==> config.mk <==
export PLATFORM = ihp-sg13g2
export DESIGN_NAME = ppg_seq_flat
export DESIGN_NICKNAME = d
export VERILOG_FILES = /design/src/rtl/ppg_seq_if.sv /design/src/rtl/ppg_seq.sv /design/src/flat_wrapper.sv
export SDC_FILE = /design/constraint.sdc
export NUM_CORES = 1
export LEC_CHECK = 0
export ABC_AREA = 1
export BUFFER_PORTS_ARGS = -buffer_cell sg13g2_buf_2
export CAP_MARGIN = 30
export CORE_UTILIZATION = 32
export CTS_CLUSTER_SIZE = 8
export DETAILED_ROUTE_END_ITERATION = 10
export PLACE_DENSITY_LB_ADDON = 0.15
export SLEW_MARGIN = 20
export SYNTH_ARGS = -nofsm -noshare
export SYNTH_HDL_FRONTEND = slang
export SYNTH_SLANG_ARGS = --single-unit
export TNS_END_PERCENT = 30
==> constraint.sdc <==
create_clock -name CLK -period 7.2 [get_ports CLK]
set_input_delay 0.36 -clock CLK [delete_from_list [all_inputs] [get_ports CLK]]
set_output_delay 0.36 -clock CLK [all_outputs]
set_load 0.05 [all_outputs]
==> src/rtl/ppg_seq_if.sv <==
// VRAM / datapath bus of the lattice-gas propagation sequencer.
// master = sequencer, slave = datapath + VRAM side.
interface ppg_seq_if;
    logic        PPGRD;
    logic        PPGCL;
    logic [9:0]  C_VRAMADR_X;
    logic [13:0] C_VRAMADR_Y;
    logic        vram_req;
    logic        vram_we;
    logic        vram_ack;
    logic        rdata_valid;
    logic [9:0]  wr_col;

    modport master (
        output PPGRD, PPGCL, C_VRAMADR_X, C_VRAMADR_Y,
        output vram_req, vram_we, wr_col,
        input  vram_ack, rdata_valid
    );

    modport slave (
        input  PPGRD, PPGCL, C_VRAMADR_X, C_VRAMADR_Y,
        input  vram_req, vram_we, wr_col,
        output vram_ack, rdata_valid
    );
endinterface

==> src/rtl/ppg_seq.sv <==
// Frame sequencer for the lattice-gas propagation datapath:
// row loads (PPGRD), row calcs (PPGCL) and ping-pong planes.
module ppg_seq #(
    parameter logic [13:0] DST_OFS  = 14'd512,
    parameter int          CALC_LAT = 2
) (
    input  logic       CLK,
    input  logic       RST,
    input  logic       start,
    input  logic [9:0] dsizx,
    input  logic [9:0] dsizy,
    output logic       busy,
    output logic       done,
    output logic       plane,
    ppg_seq_if.master  bus
);

    localparam logic [2:0] S_IDLE = 3'd0;
    localparam logic [2:0] S_PRE0 = 3'd1;
    localparam logic [2:0] S_PRE1 = 3'd2;
    localparam logic [2:0] S_RD   = 3'd3;
    localparam logic [2:0] S_CALC = 3'd4;
    localparam logic [2:0] S_GAP  = 3'd5;
    localparam logic [2:0] S_FIN  = 3'd6;

    logic [2:0]          state;
    logic [2:0]          nxt;
    logic [9:0]          wx;
    logic [9:0]          ny;
    logic [9:0]          x;
    logic [9:0]          beat;
    logic [9:0]          wcnt;
    logic [13:0]         y;
    logic [13:0]         ya;
    logic                rd;
    logic                cl;
    logic                rd_req;
    logic                iss;
    logic [CALC_LAT-1:0] wv;
    logic [9:0]          wc [CALC_LAT];

    logic        stall;
    logic        wr_ack;
    logic        row_last;
    logic [13:0] src_ofs;
    logic [13:0] dst_ofs;
    logic [13:0] rd_row;

    // Plane offset only touches bits [13:9]; [8:0] stay base-relative
    // so the datapath bank select sees the true row in both phases.
    assign src_ofs  = plane ? DST_OFS : 14'd0;
    assign dst_ofs  = plane ? 14'd0 : DST_OFS;
    assign rd_row   = (nxt == S_PRE1) ? 14'd1 : y + 14'd1;
    assign stall    = wv[CALC_LAT-1] & ~bus.vram_ack;
    assign wr_ack   = wv[CALC_LAT-1] & bus.vram_ack;
    assign row_last = (y == {4'd0, ny} - 14'd1);

    assign bus.PPGRD       = rd;
    assign bus.PPGCL       = cl;
    assign bus.C_VRAMADR_X = x;
    assign bus.C_VRAMADR_Y = ya;
    assign bus.vram_req    = rd_req | wv[CALC_LAT-1];
    assign bus.vram_we     = wv[CALC_LAT-1];
    assign bus.wr_col      = wc[CALC_LAT-1];

    always_ff @(posedge CLK or posedge RST) begin
        if (RST) begin
            state  <= S_IDLE;
            nxt    <= S_IDLE;
            busy   <= 1'b0;
            done   <= 1'b0;
            plane  <= 1'b0;
            wx     <= '0;
            ny     <= '0;
            x      <= '0;
            beat   <= '0;
            wcnt   <= '0;
            y      <= '0;
            ya     <= '0;
            rd     <= 1'b0;
            cl     <= 1'b0;
            rd_req <= 1'b0;
            iss    <= 1'b0;
            wv     <= '0;
            for (int i = 0; i < CALC_LAT; i++) wc[i] <= '0;
        end else begin
            done <= 1'b0;
            case (state)
                S_IDLE: begin
                    if (start) begin
                        busy <= 1'b1;
                        wx   <= dsizx;
                        ny   <= dsizy;
                        y    <= 14'd1;
                        if (dsizy < 10'd2) begin
                            state <= S_FIN;
                        end else begin
                            state  <= S_PRE0;
                            rd     <= 1'b1;
                            rd_req <= 1'b1;
                            beat   <= '0;
                            ya     <= src_ofs;
                        end
                    end
                end
                S_PRE0, S_PRE1, S_RD: begin
                    if (bus.vram_ack) rd_req <= 1'b0;
                    if (bus.rdata_valid) begin
                        if (beat == wx) begin
                            rd     <= 1'b0;
                            rd_req <= 1'b0;
                            state  <= S_GAP;
                            // row y+1 must be resident before row y is computed
                            nxt    <= (state == S_PRE0) ? S_PRE1 :
                                      (state == S_PRE1) ? S_RD : S_CALC;
                        end else begin
                            beat <= beat + 10'd1;
                        end
                    end
                end
                S_GAP: begin
                    state <= nxt;
                    if (nxt == S_CALC) begin
                        cl   <= 1'b1;
                        x    <= '0;
                        iss  <= 1'b1;
                        wcnt <= '0;
                        ya   <= y + dst_ofs;
                    end else begin
                        rd     <= 1'b1;
                        rd_req <= 1'b1;
                        beat   <= '0;
                        ya     <= rd_row + src_ofs;
                    end
                end
                S_CALC: begin
                    if (!stall) begin
                        for (int i = CALC_LAT - 1; i > 0; i--) begin
                            wv[i] <= wv[i-1];
                            wc[i] <= wc[i-1];
                        end
                        wv[0] <= iss;
                        wc[0] <= x;
                        if (iss) begin
                            if (x == wx) iss <= 1'b0;
                            else         x   <= x + 10'd1;
                        end
                    end
                    if (wr_ack) begin
                        if (wcnt == wx) begin
                            cl   <= 1'b0;
                            x    <= '0;
                            wcnt <= '0;
                            if (row_last) begin
                                state <= S_FIN;
                            end else begin
                                y     <= y + 14'd1;
                                state <= S_GAP;
                                nxt   <= S_RD;
                            end
                        end else begin
                            wcnt <= wcnt + 10'd1;
                        end
                    end
                end
                S_FIN: begin
                    done  <= 1'b1;
                    busy  <= 1'b0;
                    plane <= ~plane;
                    state <= S_IDLE;
                end
                default: state <= S_IDLE;
            endcase
        end
    end

endmodule
==> src/flat_wrapper.sv <==
// flat-port wrapper written by rule: the top's interface ports become plain ports
module ppg_seq_flat 
#(
    parameter logic [13:0] DST_OFS  = 14'd512,
    parameter int          CALC_LAT = 2
)
  (CLK, RST, start, dsizx, dsizy, busy, done, plane, bus_PPGRD, bus_PPGCL, bus_C_VRAMADR_X, bus_C_VRAMADR_Y, bus_vram_req, bus_vram_we, bus_wr_col, bus_vram_ack, bus_rdata_valid);
  ppg_seq_if bus_i ();
  input  logic CLK;
  input  logic RST;
  input  logic start;
  input  logic [9:0] dsizx;
  input  logic [9:0] dsizy;
  output logic busy;
  output logic done;
  output logic plane;
  output wire logic [$bits(bus_i.PPGRD)-1:0] bus_PPGRD;
  output wire logic [$bits(bus_i.PPGCL)-1:0] bus_PPGCL;
  output wire logic [$bits(bus_i.C_VRAMADR_X)-1:0] bus_C_VRAMADR_X;
  output wire logic [$bits(bus_i.C_VRAMADR_Y)-1:0] bus_C_VRAMADR_Y;
  output wire logic [$bits(bus_i.vram_req)-1:0] bus_vram_req;
  output wire logic [$bits(bus_i.vram_we)-1:0] bus_vram_we;
  output wire logic [$bits(bus_i.wr_col)-1:0] bus_wr_col;
  input wire logic [$bits(bus_i.vram_ack)-1:0] bus_vram_ack;
  input wire logic [$bits(bus_i.rdata_valid)-1:0] bus_rdata_valid;
  assign bus_PPGRD = bus_i.PPGRD;
  assign bus_PPGCL = bus_i.PPGCL;
  assign bus_C_VRAMADR_X = bus_i.C_VRAMADR_X;
  assign bus_C_VRAMADR_Y = bus_i.C_VRAMADR_Y;
  assign bus_vram_req = bus_i.vram_req;
  assign bus_vram_we = bus_i.vram_we;
  assign bus_wr_col = bus_i.wr_col;
  assign bus_i.vram_ack = bus_vram_ack;
  assign bus_i.rdata_valid = bus_rdata_valid;
  ppg_seq #(.DST_OFS(DST_OFS), .CALC_LAT(CALC_LAT)) u_core (.CLK(CLK), .RST(RST), .start(start), .dsizx(dsizx), .dsizy(dsizy), .busy(busy), .done(done), .plane(plane), .bus(bus_i));
endmodule
==> ihp-sg13g2_excerpts/config.mk <==
# Excerpt of ihp-sg13g2/config.mk
# The design's config.mk overrides what is set with ?=.
export DONT_USE_CELLS += \
sg13g2_lgcp_1 \
sg13g2_sighold \
sg13g2_slgcp_1 \
sg13g2_dfrbp_2
export IO_PLACER_V ?= Metal2
export IO_PLACER_H ?= Metal3
export CORE_MARGIN ?= 17.5
export PLACE_DENSITY ?= 0.65
export MIN_ROUTING_LAYER    ?= Metal2
export MAX_ROUTING_LAYER    ?= Metal5
==> ihp-sg13g2_excerpts/tech.lef <==
# Excerpt of ihp-sg13g2/lef/sg13g2_tech.lef
LAYER Metal1
  TYPE ROUTING ;
  DIRECTION HORIZONTAL ;
  PITCH 0.42 ;
  WIDTH 0.16 ;
END Metal1
LAYER Metal2
  TYPE ROUTING ;
  DIRECTION VERTICAL ;
  PITCH 0.48 ;
  WIDTH 0.20 ;
END Metal2
LAYER Metal3
  TYPE ROUTING ;
  DIRECTION HORIZONTAL ;
  PITCH 0.42 ;
  WIDTH 0.20 ;
END Metal3
LAYER Metal4
  TYPE ROUTING ;
  DIRECTION VERTICAL ;
  PITCH 0.48 ;
  WIDTH 0.20 ;
END Metal4
LAYER Metal5
  TYPE ROUTING ;
  DIRECTION HORIZONTAL ;
  PITCH 0.42 ;
  WIDTH 0.20 ;
END Metal5
# Excerpt of ihp-sg13g2/lef/sg13g2_stdcell.lef
SITE CoreSite
  CLASS CORE ;
  SIZE 0.48 BY 3.78 ;
END CoreSite
==> ihp-sg13g2_excerpts/setRC.tcl <==
# Excerpt of ihp-sg13g2/setRC.tcl
# Resistance in kohm and capacitance in pF, per um of wire. Final timing uses extracted values instead.
set_layer_rc -layer Metal2 -resistance 2.53519E-03 -capacitance 1.69121E-04
set_layer_rc -layer Metal3 -resistance 1.54329E-03 -capacitance 1.82832E-04
set_layer_rc -layer Metal4 -resistance 6.31424E-04 -capacitance 1.66454E-04
set_layer_rc -layer Metal5 -resistance 6.84051E-04 -capacitance 8.57431E-05
set_wire_rc -signal -resistance 2.07259E-03 -capacitance 1.73072E-04
set_wire_rc -clock -resistance 2.48603E-03 -capacitance 1.44812E-04
==> ihp-sg13g2_excerpts/cells.lib <==
/* An excerpt, not the whole library; the values are those that the flow read. Cells: for some kinds
   of gate, the type with the most instances after synthesis of run 1. It also covers part of the
   worst setup path after synthesis of run 1. Delay tables are given for some arcs of that path. The
   other tables are samples, cut to their first index points. Everything else is left out. */
/* ihp-sg13g2/lib/sg13g2_stdcell_typ_1p20V_25C.lib */
library (sg13g2_stdcell_typ_1p20V_25C) {
  delay_model : table_lookup;
  capacitive_load_unit (1,pf);
  leakage_power_unit : "1pW";
  time_unit : "1ns";
  voltage_unit : "1V";
  nom_temperature : 25;
  nom_voltage : 1.2;
  operating_conditions (sg13g2_stdcell_typ_1p20V_25C) {
    process : 1;
    temperature : 25;
    voltage : 1.2;
  }
  lu_table_template (TIMING_DELAY_7x7ds1) {
    variable_1 : input_net_transition;
    variable_2 : total_output_net_capacitance;
  }
  power_lut_template (passive_POWER_7x1ds1) {
    variable_1 : input_transition_time;
  }
  cell (sg13g2_dfrbpq_1) {
    area : 48.9888;
    cell_leakage_power : 510.516;
    pin (Q) {
      direction : "output";
      function : "IQ";
    }
    pin (CLK) {
      direction : "input";
      capacitance : 0.00276968;
      rise_capacitance : 0.00296935;
      fall_capacitance : 0.00253673;
      internal_power () {
        rise_power (passive_POWER_7x1ds1) {
          index_1 ("0.0186, 0.0966, 0.174");
          values ( \
            "0.0110468, 0.0106605, 0.0106869" \
          );
        }
      }
    }
    pin (D) {
      direction : "input";
      capacitance : 0.00141962;
      rise_capacitance : 0.00140953;
      fall_capacitance : 0.00142972;
    }
    pin (RESET_B) {
      direction : "input";
      capacitance : 0.00508666;
      rise_capacitance : 0.00509659;
      fall_capacitance : 0.00507838;
    }
    ff (IQ,IQN) {
      clear : "RESET_B'";
      clocked_on : "CLK";
      next_state : "D";
    }
  }
  cell (sg13g2_inv_1) {
    area : 5.4432;
    cell_leakage_power : 63.0032;
    pin (Y) {
      direction : "output";
      function : "!(A)";
    }
    pin (A) {
      direction : "input";
      capacitance : 0.00286745;
      rise_capacitance : 0.0029192;
      fall_capacitance : 0.00281571;
    }
  }
  cell (sg13g2_nand2_1) {
    area : 7.2576;
    cell_leakage_power : 81.2456;
    pin (Y) {
      direction : "output";
      function : "!(A*B)";
    }
    pin (A) {
      direction : "input";
      capacitance : 0.00288593;
      rise_capacitance : 0.00292764;
      fall_capacitance : 0.00284422;
    }
    pin (B) {
      direction : "input";
      capacitance : 0.00297812;
      rise_capacitance : 0.00309603;
      fall_capacitance : 0.0028602;
    }
  }
  cell (sg13g2_nand3_1) {
    area : 9.072;
    pin (Y) {
      direction : "output";
      function : "!(A*B*C)";
      timing () {
        related_pin : "A";
        timing_sense : negative_unate;
        timing_type : combinational;
        cell_fall (TIMING_DELAY_7x7ds1) {
          index_1 ("0.0186, 0.0966, 0.174, 0.3294, 0.6408, 1.263, 2.5074");
          index_2 ("0.001, 0.0234, 0.039, 0.0648, 0.108, 0.18, 0.3");
          values ( \
            "0.0439296, 0.180243, 0.273306, 0.426913, 0.684112, 1.11264, 1.82685", \
            "0.0694206, 0.217081, 0.310674, 0.464647, 0.722055, 1.15111, 1.86538", \
            "0.0856332, 0.252329, 0.347774, 0.502035, 0.759518, 1.18809, 1.90242", \
            "0.108146, 0.311207, 0.416124, 0.575859, 0.834069, 1.2623, 1.97746", \
            "0.140848, 0.401689, 0.527262, 0.708536, 0.98259, 1.41476, 2.12781", \
            "0.187646, 0.531913, 0.692326, 0.915855, 1.23504, 1.70455, 2.43509", \
            "0.254861, 0.712685, 0.926169, 1.21319, 1.61689, 2.17871, 2.99382" \
          );
        }
      }
    }
    pin (A) {
      direction : "input";
      capacitance : 0.00287977;
      rise_capacitance : 0.00291574;
      fall_capacitance : 0.0028438;
    }
    pin (B) {
      direction : "input";
      capacitance : 0.00300949;
      rise_capacitance : 0.00311491;
      fall_capacitance : 0.00290407;
    }
    pin (C) {
      direction : "input";
      capacitance : 0.00297917;
      rise_capacitance : 0.00310025;
      fall_capacitance : 0.00285809;
    }
  }
  cell (sg13g2_nor2b_2) {
    area : 12.7008;
    pin (Y) {
      direction : "output";
      function : "!(A+!B_N)";
      timing () {
        related_pin : "B_N";
        timing_sense : positive_unate;
        timing_type : combinational;
        cell_rise (TIMING_DELAY_7x7ds1) {
          index_1 ("0.0186, 0.0966, 0.174, 0.3294, 0.6408, 1.263, 2.5074");
          index_2 ("0.001, 0.0468, 0.078, 0.1296, 0.216, 0.36, 0.6");
          values ( \
            "0.0785573, 0.213982, 0.30378, 0.452294, 0.700361, 1.11411, 1.80351", \
            "0.116584, 0.252127, 0.34221, 0.490906, 0.739416, 1.15316, 1.84362", \
            "0.14183, 0.278166, 0.368214, 0.51686, 0.765546, 1.17908, 1.86885", \
            "0.178896, 0.316831, 0.406917, 0.555457, 0.803968, 1.21797, 1.90772", \
            "0.230183, 0.372619, 0.462722, 0.611102, 0.859727, 1.27363, 1.96328", \
            "0.299348, 0.451771, 0.541562, 0.690273, 0.938432, 1.35275, 2.04218", \
            "0.39223, 0.563752, 0.653312, 0.801278, 1.05065, 1.46385, 2.15312" \
          );
        }
      }
    }
    pin (A) {
      direction : "input";
      capacitance : 0.00567165;
      rise_capacitance : 0.00582798;
      fall_capacitance : 0.00551533;
    }
    pin (B_N) {
      direction : "input";
      capacitance : 0.00268047;
      rise_capacitance : 0.00272502;
      fall_capacitance : 0.00263592;
    }
  }
}
# Cells and area after synthesis of run 1, for the excerpt's cell types

Instances and area:

| library cell     | number | total area (sq um) |
|---|---|---|
| nand2_1          | 160    | 1,161.2 |
| dfrbpq_1         | 113    | 5,535.7 |
| inv_1            | 105    | 571.5 |
| nand3_1          | 43     | 390.1 |
| nor2b_2          | 2      | 25.4 |
| other types (25) | 341    | 3,383.3 |
| total            | 764    | 11,067.2 |

# Cell delays on the worst setup path before layout of run 1

No wires, ideal clock.

Path kind: register to register
Clock arrival at the launching flip-flop: 0.0000 ns

Arcs:

| library cell | arc      | edges        | input slew (ns) | load (pF) | cell delay (ns) | output arrival (ns) |
|---|---|---|---|---|---|---|
| dfrbpq_1     | CLK -> Q | rise -> rise | 0.0000          | 0.0087    | 0.1698          | 0.1698 |
| buf_8        | A -> X   | rise -> rise | 0.0467          | 0.0268    | 0.0796          | 0.2494 |
| nand2_2      | A -> Y   | rise -> fall | 0.0280          | 0.0133    | 0.0580          | 0.3074 |
| nor3_2       | C -> Y   | fall -> rise | 0.0589          | 0.0110    | 0.1043          | 0.4117 |
| nand3_1      | A -> Y   | rise -> fall | 0.1095          | 0.0159    | 0.1722          | 0.5839 |
| nor3_2       | C -> Y   | fall -> rise | 0.1600          | 0.0167    | 0.1590          | 0.7429 |
| nand2_2      | A -> Y   | rise -> fall | 0.1557          | 0.0083    | 0.0799          | 0.8228 |
| nor2_2       | B -> Y   | fall -> rise | 0.0597          | 0.0088    | 0.0680          | 0.8908 |
| nand2_1      | A -> Y   | rise -> fall | 0.0606          | 0.0076    | 0.0731          | 0.9639 |
| xnor2_1      | B -> Y   | fall -> rise | 0.0615          | 0.0118    | 0.1292          | 1.0931 |
| nor2b_2      | B_N -> Y | rise -> rise | 0.1308          | 0.0058    | 0.1421          | 1.2352 |
| inv_1        | A -> Y   | rise -> fall | 0.0506          | 0.0057    | 0.0412          | 1.2765 |
| nand2_1      | A -> Y   | fall -> rise | 0.0300          | 0.0029    | 0.0315          | 1.3080 |
| nand3_1      | A -> Y   | rise -> fall | 0.0290          | 0.0030    | 0.0599          | 1.3679 |
| a21oi_1      | A1 -> Y  | fall -> rise | 0.0653          | 0.0014    | 0.0648          | 1.4327 |

Arrival time: 1.4327 ns
Required time: 7.0761 ns
Path slack: 5.6434 ns

==> results of run 1 <==
==> sequential cells by signal, indices dropped and copies added (netlist names) <==
| register | cells |
|---|---|
| u_core.nxt | 3 |
| u_core.rd_req | 1 |
| u_core.wx | 10 |
| u_core.beat | 10 |
| u_core.busy | 1 |
| u_core.bus.wr_col | 10 |
| u_core.bus.PPGCL | 1 |
| u_core.ny | 10 |
| u_core.bus.C_VRAMADR_X | 10 |
| u_core.plane | 1 |
| u_core.wv | 2 |
| u_core.done | 1 |
| u_core.state | 3 |
| u_core.bus.PPGRD | 1 |
| u_core.bus.C_VRAMADR_Y | 14 |
| u_core.wcnt | 10 |
| u_core.y | 14 |
| u_core.wc | 10 |
| u_core.iss | 1 |
==> synthesized netlist by cell type, types with 2 or more instances <==
| cell type | count | area (sq um) |
|---|---|---|
| buf_2 | 4 | 36.29 |
| nand3b_1 | 3 | 38.10 |
| a21oi_1 | 39 | 353.8 |
| nand2b_1 | 6 | 54.43 |
| xor2_1 | 5 | 72.58 |
| nor3_2 | 4 | 65.32 |
| mux2_1 | 16 | 290.3 |
| nor2_1 | 78 | 566.1 |
| o21ai_1 | 54 | 489.9 |
| and2_1 | 2 | 18.14 |
| nor2_2 | 6 | 65.32 |
| buf_4 | 2 | 29.03 |
| buf_1 | 24 | 174.2 |
| dfrbpq_1 | 113 | 5536 |
| nor2b_1 | 12 | 108.9 |
| a22oi_1 | 16 | 173.6 |
| a221oi_1 | 2 | 29.03 |
| nor2b_2 | 2 | 25.40 |
| xnor2_1 | 27 | 391.9 |
| inv_1 | 105 | 571.5 |
| nand4_1 | 16 | 174.2 |
| nand3_1 | 43 | 390.1 |
| nor3_1 | 16 | 145.2 |
| nand2_2 | 4 | 43.55 |
| nand2_1 | 160 | 1161 |
==> worst max-delay path, stage by stage (launching register included) <==
cell      delay [ns]
dfrbpq_1        0.22
nor2_2          0.08
nand4_1         0.18
nor3_2          0.14
nand4_1         0.26
nand2_1         0.10
nor2_1          0.06
nor3_1          0.12
nand3_1         0.12
nand2_1         0.15
buf_1           0.19
buf_1           0.19
nand2_1         0.08
o21ai_1         0.04
==> cells in the final DEF, fill, tap and decap left out, types with 3 or more instances in the layout <==
| cell type | n |
|---|---|
| nand2_1 | 160 |
| nor3_1 | 16 |
| nor2_1 | 78 |
| a22oi_1 | 16 |
| nand2b_1 | 6 |
| nand3b_1 | 3 |
| nand3_1 | 43 |
| buf_8 | 33 |
| dfrbpq_1 | 113 |
| o21ai_1 | 54 |
| nor3_2 | 4 |
| a21oi_1 | 39 |
| buf_2 | 65 |
| nor2b_1 | 12 |
| nand2_2 | 4 |
| xnor2_1 | 27 |
| inv_1 | 120 |
| buf_16 | 16 |
| nor2_2 | 6 |
| nand4_1 | 16 |
| xor2_1 | 5 |
| mux2_1 | 16 |
| buf_1 | 37 |
==> path summary, 6_finish.rpt <==
check,start,end,cells after the start
setup / recovery,u_core.ny[0],u_core.y[2],13
hold / removal,dsizx[6],u_core.wx[6],3
setup reg to reg,u_core.ny[0],u_core.y[2],13
hold reg to reg,u_core.bus.wr_col[1],u_core.bus.wr_col[1],2
max in group asynchronous,RST,u_core.bus.wr_col[2],6
min in group asynchronous,RST,u_core.wx[9],2
==> kinds of logic after synthesis <==
family	after synthesis	synth area share, %
simple gates	354	25.99
buf+inv	137	7.607
flops	113	50.02
compound gates	112	9.569
xor+xnor	32	4.197
mux	16	2.623
==> layer usage <==
layer   GRT usage [%]  share of wire, %
Metal2          15.06                53
Metal3          10.54                44
Metal4        0.03599               2.3
Metal5              0                 0
==> power breakdown <==
part	switching [mW]	internal [mW]	total, mW
clock network	0.268	0.664	0.933
logic	0.401	0.209	0.611
registers	0.0986	1.08	1.18
total	0.768	1.95	2.72
==> area by class of cell <==
| cell class | count | area [sq um] | area share (%) |
|---|---|---|---|
| multi-input combinational | 514 | 4690 | 35.40 |
| clock buffer | 49 | 1504 | 11.35 |
| sequential | 113 | 5536 | 41.78 |
| inverter | 106 | 578.8 | 4.369 |
| timing repair buffer | 102 | 858.2 | 6.478 |
| clock inverter | 15 | 81.65 | 0.6163 |
==> impl_metrics.json, run 1 <==
{
  "status": "complete, but fails checks",
  "violations": "fanout limit",
  "grt_pass1_wl_mm": 35.41,
  "path_max_fanout": 8,
  "dr.pass1.iters": 4,
  "routed_wl_mm": 22.49,
  "dpl_cell_area_sq_mm": 0.01166,
  "rsz0062_at_grt": "no",
  "clk_pin_slew_ns": 0.02,
  "cts_buffer_depth": 3,
  "maxCapViolCount": 0,
  "p_leak_nw": 1346,
  "dieWidth_microns": 221.0,
  "vias": 5196,
  "wire_per_inst_microns": 25.01,
  "die_y_microns": 221.0,
  "fin_util_pct": 39.41,
  "final-setup-viol-count": 0,
  "n_antenna_cell": 0,
  "slew_headroom_pct": 78.48,
  "vdd_drop_max_uv": 4218,
  "htree_num_levels": 5,
  "cts_sinks": 113,
  "grt_max_degree": 17,
  "finalSetupTns_ns": 0,
  "synth.distinct_cells": 30,
  "drv_slew": 0,
  "gr-total-overflow": 0,
  "synth_nets": 789,
  "fillerInstances": 2139,
  "period_needed_ns": 2.055,
  "fin_skew_ns": 0.006818,
  "crit_path_end_kind": "flop",
  "ys.warnings.count": 1,
  "p_total_mw": 2.721,
  "die_area_sq_mm": 0.04883,
  "start_util_pct": 32.92,
  "io_pins": 66,
  "final.setup.worst_slack_ns": 5.145,
  "cts_resized": 0,
  "synth_area_per_cell_sq_um": 14.49,
  "drv_fanout": 1,
  "pre_cts_ws_ns": 5.150,
  "netlist_instances": 764,
  "cts_root_buf": "buf_8",
  "stdcell_count": 899,
  "dr_wl_metal3_mm": 10.00,
  "p_per_area_mw_per_mm2": 205.4,
  "worstSkewPairLatency_ns": 0.37,
  "globalplace.congestion": 0.4779,
  "routed_via_density": 5.780,
  "worst_slew_pin_slew_ns": 0.5396,
  "fp.coreArea_sq_mm": 0.03362,
  "crit_type": "flop to flop",
  "synth-main-ff-cell": "dfrbpq_1",
  "fp-row-count": 48,
  "port_buffers": 65,
  "cts_buffers": 49,
  "drc_errors": 0,
  "dp_cells": 835,
  "final_hold_viol_count": 0,
  "yosysSeqAreaShare_pct": 50.02,
  "final_nets": 911,
  "hold_path_class": "input port to flop",
  "post-cts-setup-buffer-count": 0,
  "taps": 0,
  "area_growth_pct": 19.70,
  "synth_area_sq_mm": 0.01107,
  "ant_nets": 0,
  "wl_metal2_mm": 11.98,
  "antenna_found_initial": 0,
  "cts_tree": "built",
  "fin_area_sq_mm": 0.01325,
  "finalCritPeriodShare_pct": 28.54,
  "crit_path_start_kind": "flop",
  "cts_hold_buf": 0,
  "critical_path_required_ns": 7.44,
  "wl_metal4_microns": 507,
  "track_usage_pct": 6.305,
  "arrival_ns": 2.29,
  "drt_iter0_markers": 246,
  "yosys_register_bits": 113,
  "regToRegSetupSlack_ns": 5.15,
  "dp_hpwl_mm": 17.10,
  "layout-drive-gt1-share_pct": 14.57,
  "grt_pass1_vias": 5397,
  "max_freq_ghz": 0.4867,
  "fin_hold_ws_ns": 0.1746
}
Power figures use the tool's default switching activity.
==> run 2: changes to the inputs <==
Clock period 7.2 ns to 2.14 ns, I/O delays scaled along.
==> run 2 against run 1 <==
Net effect: final area increased by 3.0%; register-to-register slack lost 4.8 ns; global-route usage grew 0.074 points; combinational power rose to 3.5 times the previous value; count of clock-buffer cells in the layout is the same; maximum frequency grew 12%; core utilization rose by 1.2 points; clock power increased to 3.3 times the previous value; sequential share of layout area down 1.2 points; hold slack got worse by 0.15 ns; the flow still finishes with violations (fanout limit); worst setup slack got worse by 4.8 ns.
==> impl_metrics.json, run 2 (synthesis gave the netlist of run 1 again) <==
{
  "htree_num_levels": 5,
  "crit_path_start_kind": "flop",
  "wire_per_inst_microns": 24.47,
  "grt_pass1_wl_mm": 35.62,
  "crit_path_start": "u_core.y[0]",
  "fin_skew_ns": 0.006032,
  "p_seq_share_pct": 43.1,
  "final_cell_mix": "nand2_1 (160), inv_1 (119), dfrbpq_1 (113)",
  "p_per_area_mw_per_mm2": 672.1,
  "clkPwrFrac_pct": 34.0,
  "vias": 5300,
  "cts_sinks": 113,
  "stdcell_count": 928,
  "dp_cells": 844,
  "die_y_microns": 221.0,
  "fp-row-count": 48,
  "switching_share_pct": 27.94,
  "power_frac_comb_pct": 23.0,
  "layout_commonest_cell": "nand2_1",
  "crit_type": "flop to flop",
  "n_antenna_cell": 0,
  "final-setup-viol-count": 0,
  "crit_path_end_kind": "flop",
  "die_area_sq_mm": 0.04883,
  "cts_root_buf": "buf_8",
  "worstReg2RegStart": "u_core.y[0]",
  "port_buffers": 65,
  "hold_path_class": "input port to asynchronous set/reset pin",
  "dieWidth_microns": 221.0,
  "endpoint": "u_core.bus.C_VRAMADR_Y[12]",
  "violations": "fanout limit",
  "fp.coreArea_sq_mm": 0.03362,
  "routed_via_density": 5.711,
  "antenna_found_initial": 0,
  "reg2reg_depth": 13,
  "cts_hold_buf": 20,
  "ant_nets": 0,
  "fin_util_pct": 40.60,
  "arrival_ns": 2.07,
  "cp_cell_sequence": "nand2_2, nor3_2, nand3_1, nor3_2, nand2_2, nor2_2, nand2_1, xnor2_1, nor2b_2, inv_1, nand2_1, nand3_1, a21oi_1",
  "slowest_delay_ns": 0.28,
  "area_growth_pct": 23.33,
  "layout-drive-gt1-share_pct": 14.66,
  "slew_headroom_pct": 82.89,
  "io_pins": 66,
  "grt_max_degree": 17,
  "p_sw_mw": 2.563,
  "vdd_drop_max_uv": 11590,
  "drc_errors": 0,
  "status": "complete, but fails checks",
  "post-cts-setup-buffer-count": 0,
  "final_hold_viol_count": 0,
  "drv_fanout": 1,
  "globalplace.congestion": 0.4741,
  "fin_hold_ws_ns": 0.02476,
  "path_max_fanout": 7,
  "worstReg2RegEnd": "u_core.bus.C_VRAMADR_Y[12]",
  "drv_slew": 0,
  "drt_iter0_markers": 237,
  "rsz0062_at_grt": "no",
  "critical-path-slowest-cell": "dfrbpq_1",
  "finalSetupTns_ns": 0,
  "taps": 0,
  "regToRegSetupSlack_ns": 0.31,
  "gr-total-overflow": 0,
  "final_nets": 940,
  "cts_buffer_depth": 3,
  "cts_buffers": 49,
  "critical_path_required_ns": 2.38,
  "cts_resized": 0,
  "dr.pass1.iters": 4,
  "cts_tree": "built",
  "power.internal_mw": 6.609,
  "track_usage_pct": 6.379,
  "worstSkewPairLatency_ns": 0.37,
  "maxCapViolCount": 0,
  "start_util_pct": 32.92,
  "grt_pass1_vias": 5403,
  "worst_slew_pin_slew_ns": 0.4289,
  "dp_hpwl_mm": 17.13,
  "max_freq_ghz": 0.5464,
  "p_leak_nw": 1317,
  "routed_wl_mm": 22.71,
  "period_needed_ns": 1.830,
  "finalCritPeriodShare_pct": 85.51,
  "clk_pin_slew_ns": 0.02
}
-- run 2: cell count changes in the layout (fill, tap and decap cells not counted), sizes merged --
cell and delta:
dlygate4sd3 +20, buf +9
-- run 2: layout make-up --
type,count,area [sq um]
inverter,106,580.6
timing repair buffer,131,1257
multi-input combinational,514,4690
clock inverter,15,81.65
fill,2156,19970
sequential,113,5536
clock buffer,49,1504
-- run 2: critical path: cells and delay by family, from the launching register on --
kind / cells / cell delay [ns]
compound gates: 1 / 0.08
flops: 1 / 0.28
xor+xnor: 1 / 0.16
buf+inv: 1 / 0.05
simple gates: 10 / 1.15
-- run 2: through the flow --
| step | total power [mW] | setup slack [ns] | area (sq um) |
|---|---|---|---|
| final | 9.174 | 0.3100 | 13650 |
| after global routing | 9.666 | 0.1010 | 13650 |
| after CTS | 9.253 | 0.2891 | 13650 |
| after detailed placement | 6.086 | 0.3016 | 11740 |
| after global placement | 6.099 | 0.2836 | 11740 |
| after floorplan | 5.493 | 0.5834 | 11070 |
-- run 2: per-layer routing --
layer	track usage [%]	wire length, microns	vias up	share of wire [%]
Metal1	-	-	2875	-
Metal2	15.68	12120	2352	53
Metal3	10.34	9971	73	44
Metal4	0	614	0	2.7
Metal5	0	0	-	0
-- run 2: worst min path at each step --
| stage | from | end | slack, ns | depth (start not counted) |
|---|---|---|---|---|
| after global placement | u_core.bus.C_VRAMADR_Y[2] | u_core.bus.C_VRAMADR_Y[2] | 0.28 | 2 |
| after CTS | RST | u_core.plane | 0.02 | 2 |
| final | RST | u_core.plane | 0.02 | 2 |
| after global routing | RST | u_core.plane | 0.01 | 2 |
| after detailed placement | u_core.wc[16] | u_core.wc[16] | 0.28 | 2 |
| after floorplan | dsizy[2] | u_core.ny[2] | 0.22 | 2 |
-- run 2: power groups by stage --
| stage | combinational [mW] | sequential, mW | clock [mW] |
|---|---|---|---|
| 2_1_floorplan | 1.48 | 4.01 | 0 |
| 3_3_place_gp | 2.11 | 3.99 | 0 |
| 3_5_place_dp | 2.10 | 3.98 | 0 |
| 4_1_cts | 2.13 | 3.97 | 3.15 |
| 5_1_grt | 2.36 | 4.02 | 3.28 |
| 6_report | 2.11 | 3.95 | 3.12 |
